===== src/rtl/madd_eval_pkg.sv =====
// Shared definitions for the multiply-add error evaluator: widths, FSM state codes and the
// golden model of the datapath under evaluation.
package madd_eval_pkg;

  localparam int unsigned OpW  = 6;
  localparam int unsigned ResW = 12;

  typedef logic [1:0] madd_state_t;

  localparam madd_state_t StIdle  = 2'd0;
  localparam madd_state_t StRun   = 2'd1;
  localparam madd_state_t StDrain = 2'd2;
  localparam madd_state_t StDone  = 2'd3;

  // a*b + c is at most 63*63+63 = 4032, so ResW bits always hold it exactly.
  function automatic logic [ResW-1:0] exact_madd(input logic [OpW-1:0] a,
                                                  input logic [OpW-1:0] b,
                                                  input logic [OpW-1:0] c);
    return ResW'(a) * ResW'(b) + ResW'(c);
  endfunction

endpackage


===== src/rtl/madd_err_metric.sv =====
// Combinational error metrics for one result: absolute difference and Hamming distance
// between the result under evaluation and the exact result.
module madd_err_metric
  import madd_eval_pkg::*;
(
  input  logic [ResW-1:0] res_i,
  input  logic [ResW-1:0] exact_i,
  output logic [ResW-1:0] abs_diff_o,
  output logic [3:0]      ham_o
);

  logic signed [ResW:0] diff;
  logic [ResW-1:0]      flips;

  // Signed subtract one bit wider than the operands, then take the magnitude.
  always_comb begin
    diff       = $signed({1'b0, res_i}) - $signed({1'b0, exact_i});
    abs_diff_o = diff[ResW] ? ResW'(-diff) : diff[ResW-1:0];
    flips      = res_i ^ exact_i;
    ham_o      = '0;
    for (int i = 0; i < ResW; i++) begin
      ham_o = ham_o + {3'b000, flips[i]};
    end
  end

endmodule


===== src/rtl/madd_err_accum.sv =====
// Error accumulator for a multiply-add datapath under test. Accepts N_SAMPLES operand/result
// pairs per run, recomputes the exact result and accumulates mismatch count, saturating
// absolute-error sum, maximum absolute error and maximum Hamming distance.
module madd_err_accum
  import madd_eval_pkg::*;
#(
  parameter int unsigned N_SAMPLES = 262144,
  parameter int unsigned CNT_W     = 19,
  parameter int unsigned SUM_W     = 32
) (
  input  logic             clk,
  input  logic             rst_n,
  input  logic             start,
  input  logic             s_valid,
  output logic             s_ready,
  input  logic [OpW-1:0]   s_a,
  input  logic [OpW-1:0]   s_b,
  input  logic [OpW-1:0]   s_c,
  input  logic [ResW-1:0]  s_res,
  output logic             busy,
  output logic             done,
  output logic [CNT_W-1:0] err_cnt,
  output logic [SUM_W-1:0] err_sum,
  output logic [ResW-1:0]  err_max,
  output logic [3:0]       ham_max
);

  madd_state_t state_q, state_d;
  logic [CNT_W-1:0] acc_cnt_q, acc_cnt_d;

  logic accept, run_start, last_accept;

  // Stage 1: exact result and captured result.
  logic            v1_q;
  logic [ResW-1:0] exact1_q, res1_q;
  // Stage 2: per-sample error metrics.
  logic            v2_q;
  logic [ResW-1:0] d2_q, d_c;
  logic [3:0]      h2_q, h_c;

  logic [CNT_W-1:0] err_cnt_q, err_cnt_d;
  logic [SUM_W-1:0] err_sum_q, err_sum_d;
  logic [SUM_W:0]   sum_ext;
  logic [ResW-1:0]  err_max_q, err_max_d;
  logic [3:0]       ham_max_q, ham_max_d;

  assign s_ready     = (state_q == StRun);
  assign busy        = (state_q == StRun) || (state_q == StDrain);
  assign done        = (state_q == StDone);
  assign accept      = s_valid && s_ready;
  // start is only honoured when no run is in flight.
  assign run_start   = start && ((state_q == StIdle) || (state_q == StDone));
  assign last_accept = accept && (acc_cnt_q == CNT_W'(N_SAMPLES - 1));

  assign err_cnt = err_cnt_q;
  assign err_sum = err_sum_q;
  assign err_max = err_max_q;
  assign ham_max = ham_max_q;

  madd_err_metric u_metric (
    .res_i      (res1_q),
    .exact_i    (exact1_q),
    .abs_diff_o (d_c),
    .ham_o      (h_c)
  );

  // Run sequencing: RUN until the last accept, DRAIN until the pipeline is empty.
  always_comb begin
    state_d = state_q;
    case (state_q)
      StIdle, StDone: if (start) state_d = StRun;
      StRun:          if (last_accept) state_d = StDrain;
      StDrain:        if (!v1_q && !v2_q) state_d = StDone;
      default:        state_d = StIdle;
    endcase
  end

  // Accept counter, cleared at the start of every run.
  always_comb begin
    acc_cnt_d = acc_cnt_q;
    if (run_start) begin
      acc_cnt_d = '0;
    end else if (accept) begin
      acc_cnt_d = acc_cnt_q + 1'b1;
    end
  end

  // Metric accumulation from stage 2; the sum clamps instead of wrapping.
  always_comb begin
    sum_ext   = {1'b0, err_sum_q} + (SUM_W + 1)'(d2_q);
    err_cnt_d = err_cnt_q;
    err_sum_d = err_sum_q;
    err_max_d = err_max_q;
    ham_max_d = ham_max_q;
    if (run_start) begin
      err_cnt_d = '0;
      err_sum_d = '0;
      err_max_d = '0;
      ham_max_d = '0;
    end else if (v2_q) begin
      err_cnt_d = err_cnt_q + CNT_W'(d2_q != '0);
      err_sum_d = sum_ext[SUM_W] ? '1 : sum_ext[SUM_W-1:0];
      err_max_d = (d2_q > err_max_q) ? d2_q : err_max_q;
      ham_max_d = (h2_q > ham_max_q) ? h2_q : ham_max_q;
    end
  end

  // Control state and accumulators.
  always_ff @(posedge clk or negedge rst_n) begin
    if (!rst_n) begin
      state_q   <= StIdle;
      acc_cnt_q <= '0;
      err_cnt_q <= '0;
      err_sum_q <= '0;
      err_max_q <= '0;
      ham_max_q <= '0;
    end else begin
      state_q   <= state_d;
      acc_cnt_q <= acc_cnt_d;
      err_cnt_q <= err_cnt_d;
      err_sum_q <= err_sum_d;
      err_max_q <= err_max_d;
      ham_max_q <= ham_max_d;
    end
  end

  // Two-stage evaluation pipeline; it never stalls, data only moves with valid.
  always_ff @(posedge clk or negedge rst_n) begin
    if (!rst_n) begin
      v1_q     <= 1'b0;
      exact1_q <= '0;
      res1_q   <= '0;
      v2_q     <= 1'b0;
      d2_q     <= '0;
      h2_q     <= '0;
    end else begin
      v1_q <= accept;
      v2_q <= v1_q;
      if (accept) begin
        exact1_q <= exact_madd(s_a, s_b, s_c);
        res1_q   <= s_res;
      end
      if (v1_q) begin
        d2_q <= d_c;
        h2_q <= h_c;
      end
    end
  end

endmodule


===== config.mk =====
export PLATFORM = asap7
export DESIGN_NAME = madd_err_accum
export DESIGN_NICKNAME = d
export VERILOG_FILES = /design/src/rtl/madd_eval_pkg.sv /design/src/rtl/madd_err_metric.sv /design/src/rtl/madd_err_accum.sv
export SDC_FILE = /design/constraint.sdc
export NUM_CORES = 1
export LEC_CHECK = 0
export BUFFER_PORTS_ARGS = -buffer_cell BUFx2_ASAP7_75t_R
export CAP_MARGIN = 5
export CELL_PAD_IN_SITES_DETAIL_PLACEMENT = 1
export CELL_PAD_IN_SITES_GLOBAL_PLACEMENT = 2
export CORE_ASPECT_RATIO = 0.9
export CORE_MARGIN = 1
export CORE_UTILIZATION = 41
export CORNER = TC
export DETAILED_ROUTE_END_ITERATION = 10
export PLACE_DENSITY = 0.88
export SYNTH_ARGS = -nofsm -noshare
export SYNTH_HDL_FRONTEND = slang
export SYNTH_SLANG_ARGS = --single-unit

===== constraint.sdc =====
# times in ps, capacitances in fF
create_clock -name clk -period 770 [get_ports clk]
set_clock_uncertainty 20 [all_clocks]
set_input_delay 77 -clock clk [delete_from_list [all_inputs] [get_ports clk]]
set_output_delay 77 -clock clk [all_outputs]
set_load 2 [all_outputs]

# After elaboration in Yosys (flattened, before gate mapping)

Index checks and enable logic that the tools add are counted.

$add $sub $neg: 17
Multiply operators: 1
Order comparisons: 2
Eq/ne operators: 7
Mux-type cells: 18
Bitwise logic cells: 1
Reductions and logical operators: 18

Operator list:

| kind                                                  | count |
|---|---|
| two-way mux 32 bit                                    | 3 |
| two-way mux 19 bit                                    | 4 |
| two-way mux 12 bit                                    | 4 |
| adder 4 x 1 -> 4 bit                                  | 10 |
| adder 32 x 12 -> 33 bit                               | 1 |
| adder 19 x 1 -> 19 bit                                | 1 |
| adder 19 x 1 -> 19 bit, second input constant         | 1 |
| equality test 19 x 18 -> 1 bit, second input constant | 1 |
| subtractor 12 x 12 -> 13 bit                          | 1 |
| adder 12 x 6 -> 12 bit                                | 1 |
| greater-than comparator 12 bit                        | 1 |
| multiplier 6 x 6 -> 12 bit                            | 1 |
| two-way mux 4 bit                                     | 3 |
| negation 12 bit                                       | 1 |
| nonzero test 12 bit                                   | 1 |
| bitwise XOR 12 bit                                    | 1 |
| nonzero test 2 bit                                    | 4 |
| two-way mux 2 bit                                     | 3 |
| one-hot mux 2 bit (3 select lines)                    | 1 |
| equality test 2 bit, second input constant            | 2 |
| greater-than comparator 4 bit                         | 1 |
| logical AND 1 bit                                     | 4 |
| inequality test 2 x 1 -> 1 bit, second input constant | 2 |
| AND reduction 2 bit                                   | 2 |
| other kinds (8)                                       | 10 |

Register bits: 130
Bits of input ports: 34
Output and inout bits: 70
Word-level logic and storage cells: 76

# Longest topological paths before layout

Depth in word-level cells: 12
Gate-level depth with buffers: 23
Mapped depth without buffers: 23

# Modules after synthesis

Synthesis repeated with hierarchy kept, for this count alone.

Cells, all modules: 1107
Area, all modules: 146.733 sq um

By module, submodules not included:

| module          | times used | cells each | area an instance (sq um) | sequential area each (sq um) |
|---|---|---|---|---|
| madd_err_accum  | 1          | 948        | 128.362                  | 49.280 |
| madd_err_metric | 1          | 159        | 18.371                   | 0.000 |

# Least setup slack after synthesis

No wires, ideal clock.

Path type: input to register
Start point: in s_b[0]
End point: reg exact1_q[9]
Setup time: 19.2 ps
Arrival time: 653.9 ps
Required time: 730.8 ps
Path slack: 77.0 ps
Stages: 15
Buffers on the path: 1
Cell sequence: BUFx2 > AND2x2 > FAx1 > INVx1 > FAx1 > INVx1 > FAx1 > FAx1 > OR2x2 > MAJx2 > AO21x1 > MAJx2 > AO32x1 > XOR2x2 > AO21x1

Word-level cells in the longest chain between the ends: 2

RTL lines:

| item                       | RTL line              | RTL |
|---|---|---|
| from (decl)                | madd_err_accum.sv:17  | `input logic [OpW-1:0] s_b,` |
| multiplier 6 x 6 -> 12 bit | madd_eval_pkg.sv:19   | `return ResW'(a) * ResW'(b) + ResW'(c);` |
| adder 12 x 6 -> 12 bit     | madd_eval_pkg.sv:19   |  |
| to (signal assigned)       | madd_err_accum.sv:140 | `exact1_q <= exact_madd(s_a, s_b, s_c);` |
| to (decl)                  | madd_err_accum.sv:35  | `logic [ResW-1:0] exact1_q, res1_q;` |

No other way between the ends.
A chain may end at the register's enable or synchronous reset.

# Worst setup path after layout

Start point: reg exact1_q[1]
End point: reg d2_q[9]

Word-level cells in the longest chain between the ends: 3

RTL lines:

| item                           | RTL line              | RTL |
|---|---|---|
| subtractor 12 x 12 -> 13 bit * | madd_err_metric.sv:17 | `diff = $signed({1'b0, res_i}) - $signed({1'b0, exact_i});` |
| negation 12 bit                | madd_err_metric.sv:18 | `abs_diff_o = diff[ResW] ? ResW'(-diff) : diff[ResW-1:0];` |
| two-way mux 12 bit *           | madd_err_metric.sv:18 |  |
| to (signal assigned)           | madd_err_accum.sv:134 | `d2_q <= '0;` |
| to (signal assigned)           | madd_err_accum.sv:144 | `d2_q <= d_c;` |
| to (decl)                      | madd_err_accum.sv:38  | `logic [ResW-1:0] d2_q, d_c;` |

Every way passes the cells marked *; elsewhere a longest branch is shown, timed or not.

==> results.toml <==
[placement]
io_buffers = 103
hpwl_um = 2200
gp_congestion = 0.538

[floorplan]
io-pin-count = 104
die_w_um = 21.7
core_um2 = 346
rows = 65
dieArea_um2 = 430
start_util = 0.416
die_h_um = 19.8

[global_routing]
track_usage = 0.0826
grt_pass1_wl_um = 4690
grt-ovfl-total = 0
grt_pass1_vias = 9617
grt_max_degree = 95

[synth]
synth_cell_types = 45
synth_top_area_frac = 0.343
syn_area_um2 = 144
async_reset_ff_frac = 1.00
syn_inst = 1061
ys.flop_type = "DFFASRHQNx1"
yosys_register_bits = 130
yosysSeqAreaShare = 0.343
yosys_warnings = 1
synth_top_area_cell = "DFFASRHQNx1"
synthTopCellsByArea = "DFFASRHQNx1 (34%), XNOR2x2 (8.0%), AND2x2 (5.0%)"
syn_area_per_cell_um2 = 0.135

[final_layout]
diodes = 0
fin_util = 0.471
multiInputGateArea_um2 = 83.7
area_growth_pct = 13.4
nFillCells = 2302
drive_above_1_share = 0.366
regArea_um2 = 49.3
fin_nets = 1332

[sta]
final_max_slew_viol_count = 0
fmax_ghz = 1.39
min_period_over_period = 0.936
worstMarginPinSlew_ps = 242
hold_viol_final = 0
setup_viol = 0
final.setup.tns_ps = 0
rsz0062_at_grt = "false"
period_needed_ps = 720
slew_headroom = 0.245

[setup_path]
startpoint_type = "flip-flop"
rr_worst_depth = 22
path_common_cell = "INVx1"
path_max_fanout = 8
crit_chain = "INVx1 > AO22x1 > AOI22x1 > OA31x2 > OA22x2 > NOR2x1 > INVx1 > MAJx2 > MAJx2 > FAx1 > INVx1 > FAx1 > INVx1 > FAx1 > MAJx2 > OAI21x1 > AOI21x1 > OR5x1 > NAND3x1 > AND4x1 > XOR2x2 > AO21x1"
worstSetupPathType = "flip-flop to flip-flop"
crit_path_end_kind = "flip-flop"
r2r_end = "d2_q[9]$_DFFE_PN0P_"
crit_slowest_cell = "DFFASRHQNx1"
required_ps = 815
cp_data_arrival_time_ps = 765
rr_startpoint = "exact1_q[1]$_DFFE_PN0P_"
regToRegSetupSlack_ps = 50
slowest_delay_ps = 77

[outcome]
status = "complete, no violations"

[min_path]
hold_path.startpoint = "s_res[1]"
hold_depth = 3
holdPathEnd = "res1_q[1]$_DFFE_PN0P_"
hp-class = "input port to flip-flop"

[clock_tree]
clk_pin_slew_ps = 17
ctsHoldBuffers = 2
cts_tree = "done"
cts_setup_buffers = 0
clkLatencyLatePin_ps = 87
cts.repair.resized = 0
clock-sinks = 130
htree_levels = 4
cts_root_buf = "BUFx4"
clockBufferDepth = 2
cts_made_buffers = 17

[route]
first_pass_iters = 3
avgRoutedWirePerCell_um = 2.02
vias_per_cell = 6.96
finalWirelength_um = 2850
ant_nets = 0
drc = 0
drt_iter0_markers = 203
vias = 9829

[power]
peakVddDrop_v = 0.00329
power.density_nw_per_um2 = 8870
p_leak_nw = 111

[flow_run]
max-cap-violations = 0
-- how the worst max path moves through the flow --
stage                       startpoint                       to  cells past startpoint
2_1_floorplan                   s_b[0]  exact1_q[9]$_DFFE_PN0P_                     15
3_3_place_gp                    s_b[0]  exact1_q[9]$_DFFE_PN0P_                     15
3_5_place_dp                    s_b[0]  exact1_q[9]$_DFFE_PN0P_                     15
4_1_cts        exact1_q[1]$_DFFE_PN0P_      d2_q[9]$_DFFE_PN0P_                     22
5_1_grt        exact1_q[1]$_DFFE_PN0P_      d2_q[9]$_DFFE_PN0P_                     22
6_report       exact1_q[1]$_DFFE_PN0P_      d2_q[9]$_DFFE_PN0P_                     22
-- cells in the mapped netlist (8+ instances only) --
master / instances
AND2x2: 82
AND3x1: 37
AO21x1: 55
AOI21x1: 20
BUFx2: 33
BUFx3: 8
DFFASRHQNx1: 130
FAx1: 29
INVx1: 148
MAJx2: 32
NAND2x1: 77
NOR2x1: 27
OA211x2: 42
OA21x2: 26
OAI21x1: 30
OR2x2: 30
OR3x1: 56
OR4x1: 18
XNOR2x2: 72
XOR2x2: 26
-- cell usage in the layout (no fill, tap or decap), drive strengths merged, types with 3 or more instances in the layout --
cell and instances:
OR2 30, NAND2 78, MAJ 32, DFFASRHQN 130, XOR2 27, OA22 3, OR3 57, AOI221 4
OR5 6, OAI22 6, CKINVDC 5, AND5 5, OAI21 30, OA21 26, AOI21 20, OR4 18
BUF 127, AOI211 3, INV 158, AO31 3, AND4 6, AO21 55, AND3 42, XNOR2 77
AO22 6, TIEHI 130, AO221 7, AOI22 3, OA211 42, FA 29, AND2 82, NOR2 27
-- power breakdown --
group          internal [W]  leakage (nW)  switching, W
logic              0.000485          81.5      0.000395
clock network      0.000107          7.10     0.0000984
registers          0.000265          22.1     0.0000956
-- per-stage QoR --
step | total power (W) | hold slack (ps) | setup slack [ps] | cell area [um^2] | cells
6_report | 0.00145 | 6.71 | 49.6 | 163 | 1412
2_1_floorplan | 0.00115 | 35.4 | 77.0 | 149 | 1190
5_1_grt | 0.00151 | 1.03 | 20.1 | 163 | 1412
3_5_place_dp | 0.00125 | 37.7 | 33.3 | 157 | 1378
3_3_place_gp | 0.00124 | 37.4 | 41.6 | 157 | 1378
4_1_cts | 0.00145 | 2.30 | 46.1 | 163 | 1412
-- sequential cells by signal, summed over array words and instances (netlist names) --
register and count:
err_cnt 19, v1_q 1, err_sum 32, v2_q 1
ham_max 4, h2_q 4, acc_cnt_q 19, exact1_q 12
res1_q 12, state_q 2, d2_q 12, err_max 12
-- cell type report --
type                    instances  share of cell area
well taps                     130              0.0232
multi-input cells             732               0.513
tie cells                     130              0.0349
flip-flops and latches        130               0.302
repair buffers                109              0.0493
inverters                     149              0.0401
clock inverters                14              0.0155
clock buffers                  18              0.0217
-- routing by layer --
metal / wire, um / track usage / part of all wire / up-vias
M2: 1150 / 0.188 / 0.40 / 5659
M6: 0 / 0 / 0 / 0
M5: 56 / 0.0147 / 0.020 / 0
M7: 0 / 0 / 0 / -
M3: 1470 / 0.178 / 0.52 / 368
M1: - / - / - / 3739
M4: 171 / 0.0194 / 0.060 / 63
-- critical path, delay by kind of cell (launching register included) --
| family | cells | cell delay [ps] |
|---|---|---|
| fa+ha+maj | 6 | 153 |
| xor+xnor | 1 | 24 |
| simple gates | 4 | 146 |
| buf+inv | 4 | 70 |
| compound gates | 7 | 203 |
| flops | 1 | 77 |
-- logic make-up (layout without fill, tap and decap cells) --
| kind of cell | Yosys count | after routing | synth area share |
|---|---|---|---|
| buf+inv | 198 | 290 | 0.0749 |
| xor+xnor | 104 | 104 | 0.117 |
| simple gates | 353 | 353 | 0.222 |
| other cells | 1 | 130 | 0.000304 |
| fa+ha+maj | 61 | 61 | 0.0704 |
| compound gates | 214 | 214 | 0.173 |
| flops | 130 | 130 | 0.343 |
Note: power is estimated with default switching activity, not from simulation.
